--- config.mk ---
export PLATFORM = asap7
export DESIGN_NAME = ps2_rx_frame_flat
export DESIGN_NICKNAME = d
export VERILOG_FILES = /design/src/rtl/ps2_rx_frame_if.sv /design/src/rtl/ps2_rx_frame.sv /design/src/flat_wrapper.sv
export SDC_FILE = /design/constraint.sdc
export NUM_CORES = 1
export LEC_CHECK = 0
export BUFFER_PORTS_ARGS = -buffer_cell BUFx2_ASAP7_75t_R
export CAP_MARGIN = 10
export CORE_MARGIN = 0.5
export CORE_UTILIZATION = 55
export CORNER = TC
export CTS_CLUSTER_DIAMETER = 50
export DETAILED_ROUTE_END_ITERATION = 10
export GPL_TIMING_DRIVEN = 0
export PLACE_DENSITY = 0.77
export SLEW_MARGIN = 20
export SYNTH_ARGS = -nofsm -noshare
export SYNTH_HDL_FRONTEND = slang
export SYNTH_SLANG_ARGS = --single-unit
export TNS_END_PERCENT = 30
--- constraint.sdc ---
# times in ps, capacitances in fF
create_clock -name clk -period 330 [get_ports clk]
set_input_delay 99 -clock clk [delete_from_list [all_inputs] [get_ports clk]]
set_output_delay 99 -clock clk [all_outputs]
set_load 2 [all_outputs]
--- src/rtl/ps2_rx_frame_if.sv ---
// Interface bundling the PS/2 line inputs, receive enable and the
// byte/strobe outputs of the PS/2 frame receiver.
interface ps2_rx_frame_if;
    logic       ps2d;
    logic       ps2c;
    logic       rx_en;
    logic [7:0] dout;
    logic       rx_done_tick;
    logic       parity_err;
    logic       frame_err;

    // Stimulus / consumer side
    modport master (
        output ps2d, ps2c, rx_en,
        input  dout, rx_done_tick, parity_err, frame_err
    );

    // Receiver side
    modport slave (
        input  ps2d, ps2c, rx_en,
        output dout, rx_done_tick, parity_err, frame_err
    );
endinterface

--- src/rtl/ps2_rx_frame.sv ---
// PS/2 frame receiver: synchronises and de-glitches ps2c/ps2d, samples the
// 11-bit device frame on filtered ps2c falling edges, and delivers each good
// byte with a one-cycle strobe. Bad or aborted frames raise an error strobe
// and are never delivered.
module ps2_rx_frame #(
    parameter int FILTER_LEN  = 8,
    parameter int TIMEOUT_CYC = 50000
) (
    input  logic            clk,
    input  logic            reset,
    ps2_rx_frame_if.slave   bus
);

    localparam int CW = $clog2(TIMEOUT_CYC);
    localparam logic [CW-1:0] TO_LAST = CW'(TIMEOUT_CYC - 1);
    localparam logic [CW-1:0] CNT_ONE = {{(CW-1){1'b0}}, 1'b1};

    localparam logic [1:0] S_IDLE = 2'd0;
    localparam logic [1:0] S_DATA = 2'd1;
    localparam logic [1:0] S_DONE = 2'd2;

    // Two-flop synchronisers; lines idle high so they reset to 1
    logic [1:0]            c_sync_q;
    logic [1:0]            d_sync_q;
    // Filter history and filtered clock
    logic [FILTER_LEN-1:0] filt_q;
    logic                  fclk_q;
    logic                  fclk_d;
    logic                  fall_s;
    // Frame state
    logic [1:0]            state_q, state_d;
    logic [9:0]            b_q, b_d;
    logic [3:0]            n_q, n_d;
    logic [CW-1:0]         cnt_q, cnt_d;
    // Registered outputs
    logic [7:0]            dout_q, dout_d;
    logic                  done_q, done_d;
    logic                  perr_q, perr_d;
    logic                  ferr_q, ferr_d;

    // Synchronise the asynchronous PS/2 lines before any use
    always_ff @(posedge clk or negedge reset) begin
        if (!reset) begin
            c_sync_q <= 2'b11;
            d_sync_q <= 2'b11;
        end else begin
            c_sync_q <= {c_sync_q[0], bus.ps2c};
            d_sync_q <= {d_sync_q[0], bus.ps2d};
        end
    end

    // Filtered clock moves only once the whole history agrees
    always_comb begin
        if (&filt_q) begin
            fclk_d = 1'b1;
        end else if (~|filt_q) begin
            fclk_d = 1'b0;
        end else begin
            fclk_d = fclk_q;
        end
    end

    // A falling edge is the filtered clock leaving 1 for 0
    assign fall_s = fclk_q & ~fclk_d;

    // Filter history shift register and filtered clock register
    always_ff @(posedge clk or negedge reset) begin
        if (!reset) begin
            filt_q <= {FILTER_LEN{1'b1}};
            fclk_q <= 1'b1;
        end else begin
            filt_q <= {filt_q[FILTER_LEN-2:0], c_sync_q[1]};
            fclk_q <= fclk_d;
        end
    end

    // Frame FSM next-state, shift, counters and output strobes
    always_comb begin
        state_d = state_q;
        b_d     = b_q;
        n_d     = n_q;
        cnt_d   = cnt_q;
        dout_d  = dout_q;
        done_d  = 1'b0;
        perr_d  = 1'b0;
        ferr_d  = 1'b0;
        case (state_q)
            S_IDLE: begin
                if (fall_s && bus.rx_en && !d_sync_q[1]) begin
                    state_d = S_DATA;
                    n_d     = 4'd10;
                    cnt_d   = {CW{1'b0}};
                end else begin
                    state_d = S_IDLE;
                end
            end
            S_DATA: begin
                if (fall_s) begin
                    b_d   = {d_sync_q[1], b_q[9:1]};
                    n_d   = n_q - 4'd1;
                    cnt_d = {CW{1'b0}};
                    if (n_q == 4'd1) begin
                        state_d = S_DONE;
                    end else begin
                        state_d = S_DATA;
                    end
                end else if (cnt_q == TO_LAST) begin
                    // Device stopped clocking: abandon the partial frame
                    ferr_d  = 1'b1;
                    state_d = S_IDLE;
                end else begin
                    cnt_d = cnt_q + CNT_ONE;
                end
            end
            S_DONE: begin
                state_d = S_IDLE;
                if (!b_q[9]) begin
                    ferr_d = 1'b1;
                end else if (!(^b_q[8:0])) begin
                    perr_d = 1'b1;
                end else begin
                    dout_d = b_q[7:0];
                    done_d = 1'b1;
                end
            end
            default: begin
                state_d = S_IDLE;
            end
        endcase
    end

    // Frame state and registered outputs
    always_ff @(posedge clk or negedge reset) begin
        if (!reset) begin
            state_q <= S_IDLE;
            b_q     <= 10'd0;
            n_q     <= 4'd0;
            cnt_q   <= {CW{1'b0}};
            dout_q  <= 8'h00;
            done_q  <= 1'b0;
            perr_q  <= 1'b0;
            ferr_q  <= 1'b0;
        end else begin
            state_q <= state_d;
            b_q     <= b_d;
            n_q     <= n_d;
            cnt_q   <= cnt_d;
            dout_q  <= dout_d;
            done_q  <= done_d;
            perr_q  <= perr_d;
            ferr_q  <= ferr_d;
        end
    end

    assign bus.dout         = dout_q;
    assign bus.rx_done_tick = done_q;
    assign bus.parity_err   = perr_q;
    assign bus.frame_err    = ferr_q;

endmodule

--- src/flat_wrapper.sv ---
// flat-port wrapper written by rule: the top's interface ports become plain ports
module ps2_rx_frame_flat 
#(
    parameter int FILTER_LEN  = 8,
    parameter int TIMEOUT_CYC = 50000
)
  (clk, reset, bus_ps2d, bus_ps2c, bus_rx_en, bus_dout, bus_rx_done_tick, bus_parity_err, bus_frame_err);
  ps2_rx_frame_if bus_i ();
  input  logic clk;
  input  logic reset;
  input wire logic [$bits(bus_i.ps2d)-1:0] bus_ps2d;
  input wire logic [$bits(bus_i.ps2c)-1:0] bus_ps2c;
  input wire logic [$bits(bus_i.rx_en)-1:0] bus_rx_en;
  output wire logic [$bits(bus_i.dout)-1:0] bus_dout;
  output wire logic [$bits(bus_i.rx_done_tick)-1:0] bus_rx_done_tick;
  output wire logic [$bits(bus_i.parity_err)-1:0] bus_parity_err;
  output wire logic [$bits(bus_i.frame_err)-1:0] bus_frame_err;
  assign bus_i.ps2d = bus_ps2d;
  assign bus_i.ps2c = bus_ps2c;
  assign bus_i.rx_en = bus_rx_en;
  assign bus_dout = bus_i.dout;
  assign bus_rx_done_tick = bus_i.rx_done_tick;
  assign bus_parity_err = bus_i.parity_err;
  assign bus_frame_err = bus_i.frame_err;
  ps2_rx_frame #(.FILTER_LEN(FILTER_LEN), .TIMEOUT_CYC(TIMEOUT_CYC)) u_core (.clk(clk), .reset(reset), .bus(bus_i));
endmodule
# --- Yosys cells after proc, flatten, opt, wreduce, memory -nomap -nowiden ---
# Cells that the tools add are included.
word_totals:
  register_bits: 56
  in_bits: 5
op_classes:
  addsub: 2
  n_eq_ne: 8
  n_mux: 24
  n_bitwise: 2
  n_reduce_logical: 12
op_table:
  columns: ["operator", "count"]
  rows:
  - ["2-to-1 mux 16 bit", 3]
  - ["one-hot mux 16 bit (2 select lines)", 1]
  - ["adder 16 x 1 -> 16 bit, second input constant", 1]
  - ["equality test 16 bit, second input constant", 1]
  - ["2-to-1 mux 1 bit", 12]
  - ["AND reduction 3 bit", 3]
  - ["XOR reduction 9 bit", 1]
  - ["2-to-1 mux 4 bit", 2]
  - ["one-hot mux 4 bit (2 select lines)", 1]
  - ["AND reduction 8 bit", 1]
  - ["OR reduction 8 bit", 1]
  - ["2-to-1 mux 2 bit", 3]
  - ["equality test 4 x 1 -> 1 bit, second input constant", 1]
  - ["!= test 2 x 1 -> 1 bit, second input constant", 2]
  - ["one-hot mux 2 bit (2 select lines)", 1]
  - ["subtractor 4 x 1 -> 4 bit, second input constant", 1]
  - ["!= test 3 x 1 -> 1 bit, second input constant", 1]
  - ["!= test 3 x 2 -> 1 bit, second input constant", 1]
  - ["equality test 2 x 1 -> 1 bit, second input constant", 1]
  - ["equality test 2 bit, second input constant", 1]
  - ["logical AND 1 bit", 2]
  - ["zero test 2 bit", 1]
  - ["one-hot mux 1 bit (2 select lines)", 1]
  - ["AND reduction 2 bit", 1]
  - ["4 further kinds", 4]

# --- Depth between registers and ports, before layout ---
# Gate-level depths: netlist of run 1.
logic_depth:
  word_depth: 9
  depth_mapped: 9

# --- Least setup slack after synthesis of run 1 ---
# OpenSTA, ideal clock, no wires.
synth_timing:
  path_type: "register to register"
  from: "register u_core.cnt_q[0]"
  to: "register u_core.cnt_q[15]"
  setup_time_ps: 28.3
  arrival_time_ps: 328.0
  path_slack_ps: -26.3
  path_stages_with_launch: 9
  path_buffers: 2
  synth_period_minus_slack_ps: 356.3
  path_cell_list: "DFFASRHQNx1 -> BUFx6f -> OR5x1 -> BUFx3 -> OR5x1 -> OR4x1 -> OR2x2 -> XNOR2x1 -> OAI22x1"
synth_via:
  elab_chain_len: 4
  elab_cells_between_ends: 7
  cone_classes: "add/sub: 1; eq/ne: 2; mux: 3; reduce/logical: 1"
synth_lines:
  columns: ["element", "line", "source"]
  rows:
  - ["start, declared", "ps2_rx_frame.sv:34", "logic [CW-1:0] cnt_q, cnt_d;"]
  - ["start signal, assigned", "ps2_rx_frame.sv:138", "cnt_q <= {CW{1'b0}};"]
  - ["start signal, assigned", "ps2_rx_frame.sv:147", "cnt_q <= cnt_d;"]
  - ["adder 16 x 1 -> 16 bit", "ps2_rx_frame.sv:112", "cnt_d = cnt_q + CNT_ONE;"]
  - ["2-to-1 mux 16 bit", "ps2_rx_frame.sv:107", "end else if (cnt_q == TO_LAST) begin"]
  - ["2-to-1 mux 16 bit", "ps2_rx_frame.sv:98", "if (fall_s) begin"]
  - ["one-hot mux 16 bit (2 select lines)", "ps2_rx_frame.sv:87", "case (state_q)"]
# Parallel ways exist; a longest one is shown, timed or not. The select of a mux whose other input is x is not followed.
# A chain may end at the register's enable or synchronous reset.

# --- Final worst setup path of run 1 ---
layout_timing:
  from: "register u_core.cnt_q[0]"
  to: "register u_core.cnt_q[13]"
# The elaborated chain is that of the path after synthesis.

==> results.tsv, run 1 <==
metric	value	unit
largest net degree at the start of global routing	27	
IO Count	16	
mean area per synthesized cell	0.149	um2
Wirelength per Cell	1.43	um
Port Buffers	15	
initial core utilization	56.4	%
Leakage	37.1	nW
Die Y	9.53	um
Vias/cell	6.05	
Synth Warn #	1	
Pint	178	uW
Worst Hold Depth	1	
drt initial violations	11	
Nets	360	
Tmin final	321	ps
Crit Reg-Reg Endpoint	u_core.cnt_q[13]$_DFFE_PN0P_	
final setup violation count	0	
Global Route Usage Sum	8.84	%
Initial DRT Pass Iterations	4	
Cells after DPL	403	
# diodes	0	
largest area contributor in the netlist	DFFASRHQNx1	
CTS Hold Buffers Added	0	
skew final	6.78	ps
Pwr per Cell Area	5340	nW/um2
Mapped Area	40.0	um2
vias in the first global route	2364	
fmax	3110	MHz
CTS sink cnt	56	
number of fill cells	386	
Final ANT Viol Nets	0	
die footprint	90.8	um2
post-synth top area share	53.0	%
Cell variety after synth	28	
Setup crit start	u_core.cnt_q[0]$_DFFE_PN0P_	
RSZ-0062 raised after global routing	no	
synth top area cells	DFFASRHQNx1, AND3x1, AOI21x1	
worst hold path type	input port to flop	
Final Hold Vio Count	0	
drt total wl	596	um
max-slew violation count	0	
CTS tree	built	
worst r2r src	u_core.cnt_q[0]$_DFFE_PN0P_	
Detail Placement HPWL	442	um
total CTS buffers	5	
FP Rows	31	
worst reg-to-reg path cell count	8	
status	finished clean	
MaxCap Viol Count	0	
slew margin rel.	71.4	%
H-tree levels	2	
global-route wire length before repair	1030	um
slew at the pin closest to its max-slew limit	91.6	ps
Crit. End Element	flop	
DR vias	2528	
VDD IR max	0.00173	V
Logic pwr share	6.1	%
Die Wd	9.53	um
Post-CTS Resized	0	
worst path cell trace	BUFx6f -> OR3x1 -> OR5x1 -> OA31x2 -> OR3x1 -> BUFx6f -> AO21x1 -> NAND2x1	
worst setup path category	flop to flop	
Clock Tree Buf Depth	2	
Placer Congestion	0.522	
clock root cell	BUFx2	
Hold Slack	30.3	ps
WHS Endpoint	u_core.c_sync_q[0]$_DFF_PN1_	
area grow syn2layout	18.7	%
Worst-path clk slew	49	ps
Tcrit/Tclk final	97.4	%
crit-path max FO	19	
clock network power share	40.6	%
crit path DAT	364	ps
GRT overflow	0	
clock latency at the later pin of the worst-skew pair	59	ps
Critical Path Slowest Stage Cell	DFFASRHQNx1	
Worst setup SP type	flop	
Net Sw Frac	29.7	%
r2r setup slk	9	ps
Worst Path Required	373	ps
post-synthesis register bit count	56	
register area share after synthesis	53.0	%
Hold Crit Start	bus_ps2c	
DRC viols	0	
Post-Syn Instances	269	
part of the power in registers	53.3	%
slowest stage delay, CP	69	ps
layout cell share with drive strength beyond 1	18.3	%
switching pwr	75.4	uW
Finished Layout Cells	418	
core footprint	71.0	um2
[registers in the layout (all words and copies together) (netlist names)]
register,flops
u_core.filt_q,8
u_core.d_sync_q,2
u_core.c_sync_q,2
u_core.b_q,10
u_core.bus.rx_done_tick,1
u_core.bus.dout,8
u_core.cnt_q,16
u_core.fclk_q,1
u_core.bus.frame_err,1
u_core.state_q,2
u_core.n_q,4
u_core.bus.parity_err,1
[power by group through the flow]
| stage | Sequential [mW] | Clock [mW] | Combinational, mW |
|---|---|---|---|
| floorplan | 0.140 | 0 | 0.00716 |
| global placement | 0.140 | 0 | 0.0122 |
| detailed placement | 0.140 | 0 | 0.0149 |
| CTS | 0.135 | 0.106 | 0.0152 |
| global route | 0.135 | 0.110 | 0.0165 |
| finish | 0.135 | 0.103 | 0.0154 |
[critical path, delay by kind of cell (launching register included)]
| family | cells | cell delay, ps |
|---|---|---|
| buf+inv | 2 | 51 |
| simple gates | 4 | 120 |
| flops | 1 | 69 |
| compound gates | 2 | 58 |
[final cells by class]
type / instances / area [um2] / share of cell area, %
clock buffers: 7 / 0.744 / 1.57
inverters: 47 / 2.06 / 4.33
clock inverters: 1 / 0.117 / 0.246
well taps: 62 / 1.81 / 3.81
repair buffers: 26 / 2.52 / 5.31
flip-flops and latches: 56 / 21.2 / 44.7
plain buffers: 10 / 0.875 / 1.84
multi-input cells: 153 / 15.7 / 33.1
tie cells: 56 / 2.45 / 5.16
[timing repair]
| item | CTS | global route |
|---|---|---|
| endpoints found under the hold margin | 0 | 0 |
| setup endpoints to repair | 10 | 4 |
| pin swaps | 3 | 4 |
| setup buffers | 8 | 1 |
[layer usage]
| metal | vias to the layer above | track usage (%) | wire length [um] |
|---|---|---|---|
| M7 | - | 0 | 0 |
| M1 | 1001 | - | - |
| M4 | 9 | 1.93 | 44 |
| M2 | 1426 | 20.5 | 219 |
| M3 | 92 | 18.7 | 323 |
| M5 | 0 | 2.06 | 7 |
| M6 | 0 | 0 | 0 |
[kinds of logic after synthesis]
logic type      share of synthesized area, %
flops                                   53.0
compound gates                          15.6
simple gates                            20.0
buf+inv                                 7.61
xor+xnor                                3.64
other cells                            0.109
[worst max path at each step]
stage / to / slack, ps / cells after the start
finish: u_core.cnt_q[13]$_DFFE_PN0P_ / 9 / 8
global route: u_core.cnt_q[15]$_DFFE_PN0P_ / 5 / 7
detailed placement: u_core.cnt_q[15]$_DFFE_PN0P_ / -33 / 7
global placement: u_core.cnt_q[15]$_DFFE_PN0P_ / -30 / 7
CTS: u_core.cnt_q[15]$_DFFE_PN0P_ / 0.7 / 8
floorplan: u_core.cnt_q[15]$_DFFE_PN0P_ / -18 / 8
[cell usage in the layout, fill, tap and decap left out, drive strengths merged]
master,count
AOI21,18
OAI21,10
XNOR2,8
INV,48
OAI22,3
DFFASRHQN,56
AND5,2
NOR2,12
BUF,43
OR4,6
OR3,14
AO21,15
OR2,2
AND3,24
OR5,4
AND4,4
NAND2,17
AND2,3
AO32,1
XOR2,1
OA21,6
OA211,1
OA31,1
TIEHI,56
AO221,1
[synth_stat cells (all sizes together)]
cell type   n
DFFASRHQN  56
INV        47
AND3       24
AOI21      18
NAND2      17
AO21       15
OR3        14
BUF        12
NOR2       12
OAI21      10
XNOR2       8
OA21        6
OR4         6
AND4        4
OR5         4
AND2        3
OAI22       3
AND5        2
OR2         2
AO221       1
AO32        1
OA211       1
OA31        1
TIEHI       1
XOR2        1
[metrics by stage]
step	TNS, ps	setup WS [ps]	utilization [%]	total power [mW]	cell area [um2]
detailed placement	-103	-32.7	64.9	0.155	46.1
global placement	-87.7	-29.5	64.0	0.153	45.4
floorplan	-17.9	-17.9	-	0.147	42.5
CTS	0	0.707	66.9	0.256	47.5
global route	0	4.75	66.9	0.262	47.5
finish	0	8.58	66.9	0.254	47.5
Note: power is estimated with default switching activity, not from simulation.
==> run 2: changes to the inputs <==
- CORE_UTILIZATION: 55 -> 60
- PLACE_DENSITY: 0.77 -> 0.79
- clock period: 330 -> 385 ps (I/O delays scaled with it)
==> run 2 against run 1 <==
Compared with the run above: critical path depth did not move; largest cell class unchanged; critical endpoint is now u_core.cnt_q[15]$_DFFE_PN0P_; worst hold slack improved by 14 ps; fmax fell by 14%; sequential cell count did not move; total power fell by 18%; critical path type unchanged; cell area fell by 3.0%; worst setup slack improved by 1.7 ps.
==> results.tsv, run 2 (synthesis gave the netlist of run 1 again) <==
metric	value	unit
M2 WL	220	um
CP most frequent cell	OR5x1	
Crit. path cell count	8	
Setup crit start	u_core.cnt_q[0]$_DFFE_PN0P_	
RSZ-0062 raised after global routing	no	
core footprint	65.6	um2
Worst-path clk slew	46	ps
max reg flops	16	
Setup WS pre-CTS	17.3	ps
Critical Path Slowest Stage Cell	DFFASRHQNx1	
Final ANT Viol Nets	0	
vias in the first global route	2269	
final worst slack	10.3	ps
Post-CTS Resized	0	
Hold Slack	44.5	ps
global-route wire length before repair	982	um
CTS Hold Buffers Added	0	
Worst setup SP type	flop	
Nets	351	
skew final	6.04	ps
Tmin final	375	ps
setup bufs post-CTS	0	
Wirelength per Cell	1.37	um
M3 WL	285	um
worst reg-to-reg path cell count	8	
final setup violation count	0	
worst hold path type	flop to flop	
Port Buffers	15	
Most flops, register	u_core.cnt_q	
Pwr per Cell Area	4530	nW/um2
fmax	2670	MHz
Global Route Usage Sum	8.80	%
H-tree levels	2	
most frequent cells in the layout	DFFASRHQNx1, TIEHIx1, INVx1	
Die Y	9.17	um
MaxCap Viol Count	0	
Final Hold Vio Count	0	
VDD IR max	0.00171	V
r2r setup slk	10	ps
Finished Layout Cells	407	
total CTS buffers	5	
Initial DRT Pass Iterations	4	
Vias/cell	6.05	
Tcrit/Tclk final	97.3	%
CP top delay family	simple AND/OR/NAND/NOR gates	
CTS sink cnt	56	
fin util	70.2	%
# diodes	0	
crit path capture	u_core.cnt_q[15]$_DFFE_PN0P_	
die footprint	84.0	um2
slew at the pin closest to its max-slew limit	196	ps
total power	209	uW
Post-Place Cell Area	45.3	um2
area grow syn2layout	15.1	%
DRC viols	0	
clock root cell	BUFx2	
Cells after DPL	399	
layout cell share with drive strength beyond 1	16.1	%
slowest stage delay, CP	69	ps
worst path cell trace	BUFx6f -> OR5x1 -> BUFx3 -> OR5x1 -> OR4x1 -> OR2x2 -> XNOR2x1 -> OAI22x1	
clock latency at the later pin of the worst-skew pair	58	ps
Hold Crit Start	u_core.d_sync_q[0]$_DFF_PN1_	
biggest regs	u_core.cnt_q (16), u_core.b_q (10)	
IO Count	16	
drt initial violations	18	
Crit. End Element	flop	
drt total wl	558	um
crit path DAT	413	ps
max-slew violation count	0	
status	finished clean	
largest net degree at the start of global routing	57	
Detail Placement HPWL	411	um
FP Rows	30	
worst r2r src	u_core.cnt_q[0]$_DFFE_PN0P_	
TNS Setup	0	ps
initial core utilization	61.0	%
Crit Reg-Reg Endpoint	u_core.cnt_q[15]$_DFFE_PN0P_	
slew margin rel.	38.7	%
M4 wire len	44	um
DR vias	2464	
Placer Congestion	0.524	
Die Wd	9.17	um
Worst Path Required	423	ps
Leakage	34.3	nW
Worst Path Buf+Inv	2	
final instance area	46.1	um2
Clock Tree Buf Depth	2	
GRT overflow	0	
CTS tree	built	
worst setup path category	flop to flop	
crit-path max FO	7	
-- run 2: cell count changes in the layout (fill, tap and decap cells not counted), sizes merged --
cell,change
BUF,-9
-- run 2: layout make-up --
class | instances | area [um2]
Tie cell | 56 | 2.45
Fill cell | 367 | 19.5
Timing Repair Buffer | 15 | 1.11
Sequential cell | 56 | 21.2
Buffer | 12 | 0.991
Inverter | 47 | 2.06
Tap cell | 60 | 1.75
Clock buffer | 7 | 0.714
Clock inverter | 1 | 0.0729
Multi-Input combinational cell | 153 | 15.7
-- run 2: how the worst min path moves through the flow --
stage	endpoint	slack, ps	cells after the start
finish	u_core.d_sync_q[1]$_DFF_PN1_	44	1
global route	u_core.c_sync_q[0]$_DFF_PN1_	42	1
CTS	u_core.d_sync_q[1]$_DFF_PN1_	45	1
detailed placement	u_core.d_sync_q[1]$_DFF_PN1_	47	1
global placement	u_core.d_sync_q[1]$_DFF_PN1_	47	1
floorplan	u_core.c_sync_q[1]$_DFF_PN1_	47	1
-- run 2: worst register-to-register path: stages (launching register included) --
cell	delay (ps)
DFFASRHQNx1	69
BUFx6f	25
OR5x1	48
BUFx3	26
OR5x1	66
OR4x1	54
OR2x2	31
XNOR2x1	22
OAI22x1	16
-- run 2: power by group --
part | leakage [nW] | total [mW] | switching (mW) | internal [mW]
Sequential | 9.07 | 0.116 | 0.00189 | 0.114
Combinational | 24.4 | 0.0108 | 0.00878 | 0.00197
Clock | 0.895 | 0.0822 | 0.0503 | 0.0319
Total | 34.3 | 0.209 | 0.0610 | 0.148
-- run 2: layer usage --
layer | part of all wire, % | GRT usage (%)
M5 | 1.4 | 1.90
M7 | 0 | 0
M3 | 51 | 17.5
M4 | 7.9 | 2.35
M2 | 39 | 21.5
M6 | 0 | 0
==> run 3: changes to the inputs <==
- CELL_PAD_IN_SITES_DETAIL_PLACEMENT: unset -> 1
- CELL_PAD_IN_SITES_GLOBAL_PLACEMENT: unset -> 1
- CORE_UTILIZATION: 60 -> 54
- HOLD_SLACK_MARGIN: unset -> 12.0
- PLACE_DENSITY: 0.79 -> 0.86
==> run 3 against run 2 <==
Compared with the run above: non-clock buffer count increased by 2; register-to-register slack got worse by 3 ps; clock power decreased by 8.2%; total power shrank 2.1%; worst setup slack got worse by 2.5 ps; count of clock-buffer cells in the layout is 1 lower; global-route usage up 1.1 points; via count up 3.1%; largest power group unchanged.
==> results.tsv, run 3 (synthesis gave the netlist of run 1 again) <==
metric	value	unit
status	finished clean	
FP Rows	31	
Net Sw Frac	30.8	%
Placer Congestion	0.514	
MaxCap Viol Count	0	
Initial DRT Pass Iterations	2	
area grow syn2layout	16.3	%
total CTS buffers	5	
skew final	6.05	ps
layout cell share with drive strength beyond 1	16.4	%
Worst Path Required	428	ps
VDD IR max	0.00226	V
CTS tree	built	
Most flops, register	u_core.cnt_q	
worst setup path category	flop to flop	
Vias/cell	6.20	
vias in the first global route	2494	
largest net degree at the start of global routing	27	
Port Buffers	15	
crit-path max FO	7	
Pint	141	uW
TNS Setup	0	ps
# diodes	0	
biggest regs	u_core.cnt_q (16), u_core.b_q (10)	
DR vias	2540	
clock latency at the later pin of the worst-skew pair	58	ps
Post-CTS Resized	0	
fmax	2650	MHz
Tmin final	377	ps
Wirelength per Cell	1.67	um
Final Hold Vio Count	0	
max reg flops	16	
Leakage	35.0	nW
Final ANT Viol Nets	0	
Logic pwr share	6.3	%
crit path DAT	420	ps
Worst-path clk slew	47	ps
Detail Placement HPWL	533	um
total power	204	uW
global-route wire length before repair	1130	um
IO Count	16	
clock network power share	36.9	%
part of the power in registers	56.7	%
slew at the pin closest to its max-slew limit	92.8	ps
Tcrit/Tclk final	98.0	%
Die Wd	9.61	um
DRC viols	0	
drt total wl	683	um
Crit. End Element	flop	
RSZ-0062 raised after global routing	no	
Clock Tree Buf Depth	2	
final setup violation count	0	
Cells after DPL	403	
drt initial violations	17	
CTS Hold Buffers Added	0	
Finished Layout Cells	410	
CTS sink cnt	56	
Die Y	9.61	um
worst hold path type	flop to flop	
slew margin rel.	71.0	%
number of fill cells	538	
H-tree levels	2	
max-slew violation count	0	
initial core utilization	56.0	%
clock root cell	BUFx2	
Hold Slack	44.8	ps
Worst setup SP type	flop	
Pwr per Cell Area	4390	nW/um2
most frequent cells in the layout	DFFASRHQNx1, TIEHIx1, INVx1	
Global Route Usage Sum	9.91	%
Nets	353	
setup bufs post-CTS	0	
die footprint	92.3	um2
GRT overflow	0	
switching pwr	63.0	uW
core footprint	71.4	um2
## run 3: cell types whose count changed in the layout (fill, tap and decap cells not counted)
cell | previous run | this run
INVx3 | 1 | 0
BUFx8 | 2 | 1
BUFx3 | 4 | 3
BUFx16f | 0 | 1
INVx5 | 0 | 1
BUFx2 | 27 | 28
BUFx12f | 0 | 1
## run 3: per-layer routing
metal  wire (um)  GRT usage, %
M5             8          1.90
M4            44          1.97
M3           376          22.1
M6             0             0
M7             0             0
M2           252          22.2
## run 3: path summary, 6_finish.rpt
path	slack, ps	cells after the start	endpoint	startpoint
hold reg to reg	45	1	u_core.d_sync_q[1]$_DFF_PN1_	u_core.d_sync_q[0]$_DFF_PN1_
max in group asynchronous	253	2	u_core.filt_q[4]$_DFF_PN1_	reset
hold / removal	45	1	u_core.d_sync_q[1]$_DFF_PN1_	u_core.d_sync_q[0]$_DFF_PN1_
min in group asynchronous	56	1	u_core.state_q[1]$_DFFE_PN0P_	reset
setup reg to reg	8	8	u_core.cnt_q[15]$_DFFE_PN0P_	u_core.cnt_q[0]$_DFFE_PN0P_
setup / recovery	8	8	u_core.cnt_q[15]$_DFFE_PN0P_	u_core.cnt_q[0]$_DFFE_PN0P_
## run 3: critical path, cell delays in order, from the launching register on
cell and delay [ps]:
DFFASRHQNx1 71, BUFx6f 26, OR5x1 47, BUFx3 26, OR5x1 65, OR4x1 53, OR2x2 31, XNOR2x1 23
OAI22x1 17
## run 3: area by class of cell
class / count / area [um2] / area share (%)
flip-flops and latches: 56 / 21.2 / 45.6
multi-input cells: 153 / 15.7 / 33.7
tie cells: 56 / 2.45 / 5.26
inverters: 47 / 2.06 / 4.42
well taps: 62 / 1.81 / 3.88
repair buffers: 17 / 1.68 / 3.60
plain buffers: 12 / 0.991 / 2.13
clock buffers: 6 / 0.539 / 1.16
clock inverters: 1 / 0.102 / 0.219
## run 3: power groups by stage
stage	Sequential (mW)	Clock (mW)	Combinational, mW
after floorplan	0.120	0	0.00614
after global placement	0.120	0	0.0105
after detailed placement	0.120	0	0.0126
after CTS	0.116	0.0767	0.0126
after global routing	0.116	0.0812	0.0140
final	0.116	0.0755	0.0129
## run 3: per-stage QoR
stage	setup WS, ps	util (%)	area, um2
3_5_place_dp	12.4	64.3	45.9
3_3_place_gp	17.8	63.5	45.3
2_1_floorplan	28.7	-	42.4
6_report	7.74	65.2	46.6
5_1_grt	2.50	65.2	46.6
4_1_cts	10.4	65.2	46.6
